$ cat config.mk
export PLATFORM = asap7
export DESIGN_NAME = dr_mem_arbiter
export DESIGN_NICKNAME = d
export VERILOG_FILES = /design/src/rtl/dr_mem_arbiter.sv
export SDC_FILE = /design/constraint.sdc
export NUM_CORES = 1
export LEC_CHECK = 0
export ABC_AREA = 1
export BUFFER_PORTS_ARGS = -buffer_cell BUFx4_ASAP7_75t_R
export CORE_UTILIZATION = 45
export CORNER = WC
export DETAILED_ROUTE_END_ITERATION = 8
export PLACE_DENSITY_LB_ADDON = 0.2
export SYNTH_ARGS = -nofsm -noshare
export SYNTH_HDL_FRONTEND = slang
export SYNTH_SLANG_ARGS = --single-unit
$ cat constraint.sdc
# times in ps, capacitances in fF
create_clock -name clk -period 1140 [get_ports clk]
set_input_delay 114 -clock clk [delete_from_list [all_inputs] [get_ports clk]]
set_output_delay 114 -clock clk [all_outputs]
set_load 0.5 [all_outputs]
$ cat src/rtl/dr_mem_arbiter.sv
// Two-port round-robin arbiter and four-phase dual-rail sequencer for the
// 16x8 asynchronous memory. One transaction runs at a time:
// IDLE -> DRIVE (valid codewords) -> SPACER (null) -> DONE (done pulse).
module dr_mem_arbiter #(
  parameter int unsigned SYNC_STAGES = 2,
  parameter int unsigned TIMEOUT     = 255
) (
  input  logic        clk,
  input  logic        rst_n,
  input  logic        req0,
  input  logic        req1,
  input  logic        we0,
  input  logic        we1,
  input  logic [3:0]  addr0,
  input  logic [3:0]  addr1,
  input  logic [7:0]  wdata0,
  input  logic [7:0]  wdata1,
  output logic        done0,
  output logic        done1,
  output logic [7:0]  rdata,
  output logic        err,
  output logic [7:0]  mem_addr,
  output logic [15:0] mem_data_in,
  output logic [1:0]  mem_read_Nwrite,
  output logic        mem_ack_in_read,
  input  logic [15:0] mem_data_out,
  input  logic        mem_ack_read,
  input  logic        mem_ack_write
);

  // Last counter value before the wait is abandoned.
  localparam logic [7:0] TimeoutLast = 8'(TIMEOUT - 1);

  typedef enum logic [1:0] {StIdle, StDrive, StSpacer, StDone} state_e;

  // Dual-rail: true rail at 2i+1, false rail at 2i.
  function automatic logic [7:0] enc_addr(input logic [3:0] a);
    logic [7:0] r;
    r = '0;
    for (int i = 0; i < 4; i++) r[2*i +: 2] = a[i] ? 2'b10 : 2'b01;
    return r;
  endfunction

  function automatic logic [15:0] enc_data(input logic [7:0] d);
    logic [15:0] r;
    r = '0;
    for (int i = 0; i < 8; i++) r[2*i +: 2] = d[i] ? 2'b10 : 2'b01;
    return r;
  endfunction

  function automatic logic [7:0] dec_data(input logic [15:0] w);
    logic [7:0] r;
    r = '0;
    for (int i = 0; i < 8; i++) r[i] = w[2*i+1];
    return r;
  endfunction

  // A pair is a legal data bit only when exactly one rail is high.
  function automatic logic pairs_valid(input logic [15:0] w);
    logic ok;
    ok = 1'b1;
    for (int i = 0; i < 8; i++) if (w[2*i+1] == w[2*i]) ok = 1'b0;
    return ok;
  endfunction

  logic [SYNC_STAGES-1:0] ack_rd_sync_q;
  logic [SYNC_STAGES-1:0] ack_wr_sync_q;
  state_e                 state_q;
  logic                   gnt_q;
  logic                   last_q;
  logic                   we_q;
  logic [7:0]             cnt_q;

  logic       ack_rd;
  logic       ack_wr;
  logic       ack_cur;
  logic       gnt_sel;
  logic       sel_we;
  logic [3:0] sel_addr;
  logic [7:0] sel_wdata;

  // Independent synchronizer chains for the two asynchronous acks.
  always_ff @(posedge clk or negedge rst_n) begin
    if (!rst_n) begin
      ack_rd_sync_q <= '0;
      ack_wr_sync_q <= '0;
    end else begin
      ack_rd_sync_q <= {ack_rd_sync_q[SYNC_STAGES-2:0], mem_ack_read};
      ack_wr_sync_q <= {ack_wr_sync_q[SYNC_STAGES-2:0], mem_ack_write};
    end
  end

  // Round-robin choice and the request fields of the chosen port.
  always_comb begin
    ack_rd  = ack_rd_sync_q[SYNC_STAGES-1];
    ack_wr  = ack_wr_sync_q[SYNC_STAGES-1];
    ack_cur = we_q ? ack_wr : ack_rd;
    if (req0 && req1) gnt_sel = ~last_q;
    else              gnt_sel = req1;
    sel_we    = gnt_sel ? we1    : we0;
    sel_addr  = gnt_sel ? addr1  : addr0;
    sel_wdata = gnt_sel ? wdata1 : wdata0;
  end

  // Sequencer FSM; every memory-side and port-side output is registered here.
  always_ff @(posedge clk or negedge rst_n) begin
    if (!rst_n) begin
      state_q         <= StIdle;
      gnt_q           <= 1'b0;
      last_q          <= 1'b1;
      we_q            <= 1'b0;
      cnt_q           <= '0;
      done0           <= 1'b0;
      done1           <= 1'b0;
      rdata           <= '0;
      err             <= 1'b0;
      mem_addr        <= '0;
      mem_data_in     <= '0;
      mem_read_Nwrite <= '0;
      mem_ack_in_read <= 1'b0;
    end else begin
      done0 <= 1'b0;
      done1 <= 1'b0;
      unique case (state_q)
        StIdle: begin
          mem_addr        <= '0;
          mem_data_in     <= '0;
          mem_read_Nwrite <= '0;
          if (req0 || req1) begin
            gnt_q    <= gnt_sel;
            last_q   <= gnt_sel;
            we_q     <= sel_we;
            err      <= 1'b0;
            cnt_q    <= '0;
            mem_addr <= enc_addr(sel_addr);
            if (sel_we) begin
              mem_data_in     <= enc_data(sel_wdata);
              mem_read_Nwrite <= 2'b01;
            end else begin
              mem_read_Nwrite <= 2'b10;
            end
            state_q <= StDrive;
          end
        end
        StDrive: begin
          // A real ack wins over a timeout landing in the same cycle.
          if (ack_cur || cnt_q == TimeoutLast) begin
            if (!ack_cur) begin
              err <= 1'b1;
            end else if (!we_q) begin
              rdata           <= dec_data(mem_data_out);
              err             <= ~pairs_valid(mem_data_out);
              mem_ack_in_read <= 1'b1;
            end
            mem_addr        <= '0;
            mem_data_in     <= '0;
            mem_read_Nwrite <= '0;
            cnt_q           <= '0;
            state_q         <= StSpacer;
          end else begin
            cnt_q <= cnt_q + 8'd1;
          end
        end
        StSpacer: begin
          if (!ack_cur || cnt_q == TimeoutLast) begin
            if (ack_cur) err <= 1'b1;
            mem_ack_in_read <= 1'b0;
            done0           <= ~gnt_q;
            done1           <= gnt_q;
            state_q         <= StDone;
          end else begin
            cnt_q <= cnt_q + 8'd1;
          end
        end
        StDone: begin
          state_q <= StIdle;
        end
        default: begin
          state_q <= StIdle;
        end
      endcase
    end
  end

endmodule
==> run summary, run 1 <==
Outcome -> finished, final reports clean
Vias -> 2981
First-pass GRT wire length -> 1.34 mm
Xor/xnor share of the synthesized area -> 4.73%
Final nets -> 500
Routed length on M4 -> 79 um
Cell taking the most area after synthesis -> DFFASRHQNx1
Netlist cell types -> 25
Max Cap Violations -> 0
Simple-gate share of the synthesized area -> 18.8%
Core area -> 95.5 um^2
PortBufs -> 85
Worst setup SP type -> flop
Vias per inst -> 5.69
# resized after CTS -> 0
Share of cells above drive strength 1 -> 30.5%
FMAX -> 2030 MHz
Compound-Gate Fraction of Synth Area -> 19.7%
Post-DP HPWL -> 620 um
VDD IR max -> 1.37 mV
Total Routing Usage GR -> 7.39%
Synth Cell Area -> 44.0 um^2
Clock skew -> 11.7 ps
CTS tree -> built
Top cell type's share of synthesized area -> 47.3%
Slowest cell on crit path -> DFFASRHQNx1
Synth top cells by count -> 60 x INVx1, 55 x DFFASRHQNx1, 46 x NOR2x1
Global route total overflow -> 0
# rows -> 36
Iteration-0 DRC count of the detailed router -> 34
Adder-cell share of the synthesized area -> 0%
Crit-path max cell delay -> 109 ps
Worst slew margin -> 25.6%
Pwr dens -> 3340 nW/um^2
Routed M3 length -> 381 um
Synth Register Bits -> 55
Final worst path period share -> 43.2%
Initial Util -> 46.1%
Max FO, Critical Path -> 14
Number of global-route vias before repair -> 2991
Synthesized area per cell -> 0.139 um^2
DRT M2 WL -> 298 um
Cells along the critical path -> INVx2 -> AO21x2 -> INVx2 -> AND2x4 -> OAI21x1 -> INVx4 -> AO21x2
Total clock buffers created by CTS -> 5
Count leader, synth -> INVx1
Clock root buffer -> BUFx2
R2r worst-path depth -> 7
Combinational family with the most area after synthesis -> compound AO/OA/AOI/OAI gates
Largest net degree at the start of global routing -> 56
Register area share after synthesis -> 47.3%
Post-Route Utilization -> 59.2%
Critical Path Stages -> 7
Hold crit path type -> input pin to flop
WL/cell -> 1.52 um
Drt drc -> 0
Routed Antenna Nets -> 0
Crit-path leading delay family -> compound AO/OA/AOI/OAI gates
Final min period -> 492 ps
Total clock sinks -> 55
Die ar. -> 141 um^2
Die W -> 11.9 um
WP data arrival -> 581 ps
Post-synth ARST share -> 100%
Crit Path Category -> flop to flop
Post-Route WL -> 796 um
Drt pass-1 iters -> 2
I/O pins -> 86
Hold Buf Count CTS -> 0
Slew Limit Fails -> 0
Clock-pin transition on the worst setup and hold timing paths -> 77 ps
CP Data Required Time -> 1228 ps
Ys flop type -> DFFASRHQNx1
Clock buffer depth -> 2
P&R area growth vs syn -> 28.5%
RSZ-0062 raised after global routing -> no
Post-CTS Setup Bufs -> 0
Highest metal layer with signal wires -> M5
Final setup violation count -> 0
Htree depth -> 2
Cells after Synth -> 317
Count of final hold-check violations -> 0
Final TNS setup -> 0 ps
Setup crit end kind -> flop
Placer congestion estimate -> 0.534
Ys Warns -> 1
Static leakage -> 0.588 uW
Buf/Inv on CP -> 3
Dominant cells by area after synthesis -> DFFASRHQNx1 47%, NOR2x1 9.1%, INVx1 6.0%, AOI21x1 5.3%, NAND2x1 5.2%
Hold-critical path depth -> 1
Die H -> 11.9 um
Slew @ Worst Pin -> 238 ps
Skew-Pair Late Insertion Delay -> 89 ps
ANT cells -> 0
==> through the flow <==
stage	cell area (um^2)	hold WS (ps)	total power, uW	std cells	setup slack [ps]
2_1_floorplan	46.4	67.2	145	371	751
3_3_place_gp	56.1	68.1	172	517	606
3_5_place_dp	56.1	68.8	173	517	604
4_1_cts	56.6	21.6	190	524	643
5_1_grt	56.6	15.3	198	524	623
6_report	56.6	23.9	189	524	648
==> metal layers <==
layer,up-vias,GRT usage (%)
M7,-,0
M6,0,0
M5,0,2.52
M4,42,3.50
M3,159,14.6
M2,1597,15.8
M1,1183,-
==> where the power goes <==
part / switching [uW] / internal, uW / total [uW] / leakage [uW]
registers: 12.9 / 59.6 / 72.6 / 0.115
logic: 48.8 / 48.8 / 98.0 / 0.466
clock network: 14.1 / 4.31 / 18.4 / 0.00719
total: 75.8 / 113 / 189 / 0.588
==> cell families (layout without fill, tap and decap cells) <==
family,Yosys count,after routing
flops,55,55
simple gates,93,93
buf+inv,77,158
xor+xnor,13,13
other cells,1,55
compound gates,78,78
==> worst paths after layout <==
check	end	start	slack [ps]
worst max-delay path	mem_data_in[12]	last_q	648
worst min-delay path	ack_rd_sync_q[0]	mem_ack_read	24
worst max register to register	mem_data_in[12]	last_q	648
worst min register to register	ack_wr_sync_q[1]	ack_wr_sync_q[0]	55
max in group asynchronous	last_q	rst_n	984
min in group asynchronous	cnt_q[5]	rst_n	36
==> placed cells by master (no fill, tap or decap), drive strengths merged <==
cell and instances:
AND2 15, AND3 4, AND4 1, AO21 31
AOI21 20, AOI22 1, BUF 90, DFFASRHQN 55
INV 68, NAND2 27, NOR2 46, OA21 2
OAI21 12, OAI22 12, TIEHI 55, XNOR2 9
XOR2 4
==> state kept, by name, summed over array words and instances (netlist names), 2 cells and up <==
signal / flops
mem_data_in: 16
mem_read_Nwrite: 2
ack_rd_sync_q: 2
ack_wr_sync_q: 2
state_q: 2
mem_addr: 8
cnt_q: 8
rdata: 8
==> cell type report <==
| cell class | count | area (um^2) |
|---|---|---|
| clock buffers | 5 | 0.365 |
| repair buffers | 85 | 8.68 |
| well taps | 72 | 2.10 |
| tie cells | 55 | 2.41 |
| multi-input cells | 184 | 19.0 |
| clock inverters | 2 | 0.160 |
| inverters | 66 | 3.00 |
| fillers | 535 | 38.9 |
| flip-flops and latches | 55 | 20.8 |
==> worst register-to-register path, stage delays in order, from the launching register on <==
cell and delay (ps):
DFFASRHQNx1 109, INVx2 18, AO21x2 61, INVx2 66
AND2x4 50, OAI21x1 92, INVx4 48, AO21x2 49
Note: power is estimated with default switching activity, not from simulation.
==> run 2, diff against run 1 <==
clock period = 479 ps   (was 1140 ps; I/O delays follow)
==> run summary, run 2 (synthesis gave the netlist of run 1 again) <==
CP Data Required Time -> 571 ps (was 1228 ps)
Slowest cell on crit path -> DFFASRHQNx1 (unchanged)
Drt drc -> 0 (unchanged)
Total clock sinks -> 55 (unchanged)
Die H -> 11.9 um (unchanged)
Setup crit end kind -> flop (unchanged)
Initial Util -> 46.1% (unchanged)
Final nets -> 532 (was 500)
I/O pins -> 86 (unchanged)
Post-CTS Setup Bufs -> 0 (unchanged)
Drt pass-1 iters -> 3 (was 2)
Commonest non-fill, non-tap cell in the layout -> BUFx4 (unchanged)
Max FO, Critical Path -> 14 (unchanged)
Design Area, Final -> 59.2 um^2 (was 56.6 um^2)
Skew-Pair Late Insertion Delay -> 90 ps (was 89 ps)
# rows -> 36 (unchanged)
Die ar. -> 141 um^2 (unchanged)
Clock skew -> 12.3 ps (was 11.7 ps)
Filler cell count -> 530 (was 535)
Clock buffer depth -> 2 (unchanged)
Clock root buffer -> BUFx2 (unchanged)
Static leakage -> 0.625 uW (was 0.588 uW)
Vias -> 3097 (was 2981)
Final min period -> 432 ps (was 492 ps)
WL/cell -> 1.45 um (was 1.52 um)
Largest register FFs -> 16 (unchanged)
PortBufs -> 85 (unchanged)
Cells along the critical path -> INVx2 -> AO21x2 -> INVx2 -> AND2x4 -> OAI21x1 -> INVx4 -> AO21x2 (unchanged)
Worst setup SP type -> flop (unchanged)
Min Hold Slack -> 1.55 ps (was 23.9 ps)
Largest net degree at the start of global routing -> 56 (unchanged)
Number of global-route vias before repair -> 3098 (was 2991)
Post-Route WL -> 805 um (was 796 um)
Pwr dens -> 7810 nW/um^2 (was 3340 nW/um^2)
Post-DP HPWL -> 611 um (was 620 um)
Worst slew margin -> 33.1% (was 25.6%)
Slew @ Worst Pin -> 214 ps (was 238 ps)
Outcome -> finished, final reports clean (unchanged)
Crit-path max cell delay -> 109 ps (about the same)
R2r worst-path depth -> 7 (unchanged)
Final setup violation count -> 0 (unchanged)
Crit Path Category -> flop to flop (unchanged)
Slew Limit Fails -> 0 (unchanged)
Routed Antenna Nets -> 0 (unchanged)
P&R area growth vs syn -> 34.3% (was 28.5%)
VDD IR max -> 3.06 mV (was 1.37 mV)
CTS tree -> built (unchanged)
ANT cells -> 0 (unchanged)
Core area -> 95.5 um^2 (unchanged)
Iteration-0 DRC count of the detailed router -> 52 (was 34)
Vias per inst -> 5.56 (was 5.69)
Crit-path leading delay family -> compound AO/OA/AOI/OAI gates (unchanged)
Most frequent cells in the layout -> 85 x BUFx4, 60 x INVx1, 55 x DFFASRHQNx1, 55 x TIEHIx1, 46 x NOR2x1 (unchanged)
Htree depth -> 2 (unchanged)
FMAX -> 2310 MHz (was 2030 MHz)
Buf/Inv on CP -> 3 (unchanged)
Critical Path Stages -> 7 (unchanged)
Top reg by flops -> mem_data_in (unchanged)
Total clock buffers created by CTS -> 5 (unchanged)
Final worst path period share -> 90.2% (was 43.2%)
First-pass GRT wire length -> 1.38 mm (was 1.34 mm)
WP data arrival -> 524 ps (was 581 ps)
Hold Buf Count CTS -> 25 (was 0)
RSZ-0062 raised after global routing -> no (unchanged)
Total Power -> 462 uW (was 189 uW)
Area after DPL -> 56.7 um^2 (was 56.1 um^2)
Share of cells above drive strength 1 -> 35.3% (was 30.5%)
Hold crit path type -> input pin to async pin (was input pin to flop)
Max Cap Violations -> 0 (unchanged)
Die W -> 11.9 um (unchanged)
# resized after CTS -> 0 (unchanged)
Global route total overflow -> 0 (unchanged)
Count of final hold-check violations -> 0 (unchanged)
Final TNS setup -> 0 ps (unchanged)
Placer congestion estimate -> 0.541 (was 0.534)
Total Routing Usage GR -> 7.50% (was 7.39%)
Clock-pin transition on the worst setup and hold timing paths -> 78 ps (was 77 ps)
==> run 2: changes by cell type in the layout (fill, tap and decap cells not counted) <==
cell    before  now
BUFx2        5   36
BUFx5        0    1
BUFx6f       0    1
INVx3        1    0
INVx6        0    1
==> run 2: through the flow <==
stage	instances	utilization, %	setup slack [ps]
floorplan	371	-	89.6
global placement	524	59.3	56.2
detailed placement	524	59.3	53.8
CTS	557	61.9	44.9
global route	557	61.9	22.5
finish	557	61.9	47.0
==> run 2: power by group <==
part	total (uW)	internal [uW]	switching, uW
Sequential	169	142	27.5
Clock	46.2	12.4	33.8
Combinational	246	125	121
==> run 2: layer usage <==
layer  track usage, %  share of wire, %  wire length [um]
M7                  0                 0                 0
M6                  0                 0                 0
M5               2.46               4.6                37
M4               4.08                12                94
M3               15.1                49               395
M2               15.4                34               277
==> run 2: worst register-to-register path, stage delays in order (launching register included) <==
cell         delay, ps
DFFASRHQNx1        109
INVx2               18
AO21x2              61
INVx2               25
AND2x4              33
OAI21x1             91
INVx4               48
AO21x2              48
==> run 2: cell type report <==
class | count | area, um^2 | share of cell area (%)
multi-input cells | 184 | 19.0 | 32.2
repair buffers | 117 | 11.1 | 18.8
clock buffers | 6 | 0.437 | 0.739
clock inverters | 2 | 0.204 | 0.345
flip-flops and latches | 55 | 20.8 | 35.2
well taps | 72 | 2.10 | 3.55
tie cells | 55 | 2.41 | 4.07
inverters | 66 | 3.00 | 5.08
==> run 2: worst paths after layout <==
path | startpoint | to | slack, ps
max | last_q | mem_data_in[12] | 47
min | rst_n | cnt_q[2] | 2
max reg2reg | last_q | mem_data_in[12] | 47
min reg2reg | ack_rd_sync_q[0] | ack_rd_sync_q[1] | 59
max in group asynchronous | rst_n | last_q | 361
min in group clk | mem_ack_read | ack_rd_sync_q[0] | 9
==> run 3, diff against run 2 <==
CELL_PAD_IN_SITES_DETAIL_PLACEMENT = 0   (was default)
CELL_PAD_IN_SITES_GLOBAL_PLACEMENT = 1   (was default)
CORE_UTILIZATION = 43   (was 45)
==> run summary, run 3 (synthesis gave the netlist of run 1 again) <==
Area of the multi-input gates -> 19.0 um^2 (unchanged)
Global route total overflow -> 0 (unchanged)
FF/Latch Area -> 20.8 um^2 (unchanged)
Final worst path period share -> 91.5% (was 90.2%)
Static leakage -> 0.633 uW (was 0.625 uW)
Worst setup SP type -> flop (unchanged)
CTS tree -> built (unchanged)
Slew Limit Fails -> 0 (unchanged)
Post-DP HPWL -> 633 um (was 611 um)
Max FO, Critical Path -> 14 (unchanged)
Die H -> 12.1 um (was 11.9 um)
# resized after CTS -> 0 (unchanged)
Area after DPL -> 56.9 um^2 (was 56.7 um^2)
Worst R2R Start -> last_q (unchanged)
Critical Path Start -> last_q (unchanged)
# rows -> 37 (was 36)
Initial Util -> 43.9% (was 46.1%)
Post-Route WL -> 825 um (was 805 um)
PortBufs -> 85 (unchanged)
Max Cap Violations -> 0 (unchanged)
Setup crit end kind -> flop (unchanged)
Routed Antenna Nets -> 0 (unchanged)
Design Area, Final -> 60.0 um^2 (was 59.2 um^2)
RSZ-0062 raised after global routing -> no (unchanged)
Drt drc -> 0 (unchanged)
Min Hold Slack -> 8.72 ps (was 1.55 ps)
Total clock buffers created by CTS -> 5 (unchanged)
Pwr dens -> 7800 nW/um^2 (was 7810 nW/um^2)
Vias -> 3147 (was 3097)
Crit Path Category -> flop to flop (unchanged)
Hold-critical path depth -> 4
Number of global-route vias before repair -> 3078 (was 3098)
Fin cells -> 567 (was 557)
CP Data Required Time -> 575 ps (was 571 ps)
I/O pins -> 86 (unchanged)
Setup slack, reg-to-reg -> 41 ps (was 47 ps)
Placer congestion estimate -> 0.543 (was 0.541)
ANT cells -> 0 (unchanged)
Drt pass-1 iters -> 3 (unchanged)
Share of cells above drive strength 1 -> 36.3% (was 35.3%)
Top reg by flops -> mem_data_in (unchanged)
VDD IR max -> 2.94 mV (was 3.06 mV)
Final TNS setup -> 0 ps (unchanged)
Iteration-0 DRC count of the detailed router -> 63 (was 52)
Commonest non-fill, non-tap cell in the layout -> BUFx4 (unchanged)
Largest net degree at the start of global routing -> 56 (unchanged)
Vias per inst -> 5.55 (was 5.56)
Final nets -> 540 (was 532)
WP data arrival -> 534 ps (was 524 ps)
Worst slew margin -> 36.1% (was 33.1%)
Post-Route Utilization -> 59.8% (was 61.9%)
Placed Instances -> 528 (was 524)
Hold crit path type -> input pin to flop (was input pin to async pin)
Post-CTS Setup Bufs -> 0 (unchanged)
Final setup violation count -> 0 (unchanged)
Core area -> 100 um^2 (was 95.5 um^2)
Largest register FFs -> 16 (unchanged)
Filler cell count -> 562 (was 530)
Count of final hold-check violations -> 0 (unchanged)
Clock-pin transition on the worst setup and hold timing paths -> 86 ps (was 78 ps)
Final min period -> 438 ps (was 432 ps)
FMAX -> 2280 MHz (was 2310 MHz)
Die W -> 12.1 um (was 11.9 um)
Clock buffer depth -> 2 (unchanged)
Total Routing Usage GR -> 7.14% (was 7.50%)
Crit path to -> mem_data_in[2] (was mem_data_in[12])
Slew @ Worst Pin -> 205 ps (was 214 ps)
P&R area growth vs syn -> 36.3% (was 34.3%)
Most frequent cells in the layout -> 85 x BUFx4, 60 x INVx1, 55 x DFFASRHQNx1, 55 x TIEHIx1, 46 x NOR2x1 (unchanged)
Skew-Pair Late Insertion Delay -> 93 ps (was 90 ps)
Clock skew -> 12.3 ps (about the same)
Clock root buffer -> BUFx2 (unchanged)
First-pass GRT wire length -> 1.39 mm (was 1.38 mm)
Critical R2R Capture -> mem_data_in[2] (was mem_data_in[12])
Outcome -> finished, final reports clean (unchanged)
Die ar. -> 147 um^2 (was 141 um^2)
Htree depth -> 2 (unchanged)
R2r worst-path depth -> 7 (unchanged)
Total clock sinks -> 55 (unchanged)
WL/cell -> 1.46 um (was 1.45 um)
run 3: changes by cell type in the layout (fill, tap and decap cells not counted):
cell          change
BUFx2             +7
BUFx3             +1
BUFx5             -1
CKINVDCx5p33      +1
INVx4             -1
INVx5             +1
run 3: final cells by class:
cell class	count	share of cell area [%]
well taps	74	3.59
repair buffers	125	19.5
clock inverters	3	0.899
clock buffers	5	0.607
inverters	66	5.00
flip-flops and latches	55	34.7
multi-input cells	184	31.7
tie cells	55	4.01
run 3: timing repair:
| action | 4_1_cts | 5_1_grt |
|---|---|---|
| hold endpoints to repair | 86 | 6 |
| hold buffers | 25 | 6 |
| setup endpoints to repair | 0 | 0 |
run 3: metal layers:
metal	up-vias	track usage (%)	routed length, um
M1	1264	-	-
M2	1675	16.1	323
M3	158	14.2	396
M4	50	2.20	63
M5	0	2.67	42
M6	0	0	0
M7	-	0	0
run 3: report_power, final:
group	leakage (uW)	internal (uW)	total [uW]	switching, uW
Clock	0.0105	12.8	49.7	37.0
Sequential	0.115	142	167	25.1
Combinational	0.507	127	252	125
Total	0.633	281	468	187
run 3: how the worst min path moves through the flow:
stage                             start                to  slack (ps)
after detailed placement   mem_ack_read  ack_rd_sync_q[0]          66
after floorplan                   rst_n            last_q           5
after CTS                  mem_ack_read  ack_rd_sync_q[0]         0.3
final                         wdata0[3]    mem_data_in[7]           9
after global routing          wdata0[3]    mem_data_in[7]        0.02
after global placement    mem_ack_write  ack_wr_sync_q[0]          66
run 3: stage by stage:
stage	worst slack, ps	total power, uW
after detailed placement	52.2	421
after floorplan	89.6	346
final	40.6	468
after CTS	38.6	473
after global routing	17.4	491
after global placement	56.0	419
run 3: critical path: stages, from the launching register on:
cell and delay (ps):
DFFASRHQNx1 111, INVx2 18, AO21x2 62, INVx2 24, AND2x4 33, OAI21x1 92
INVx4 48, AO21x2 50
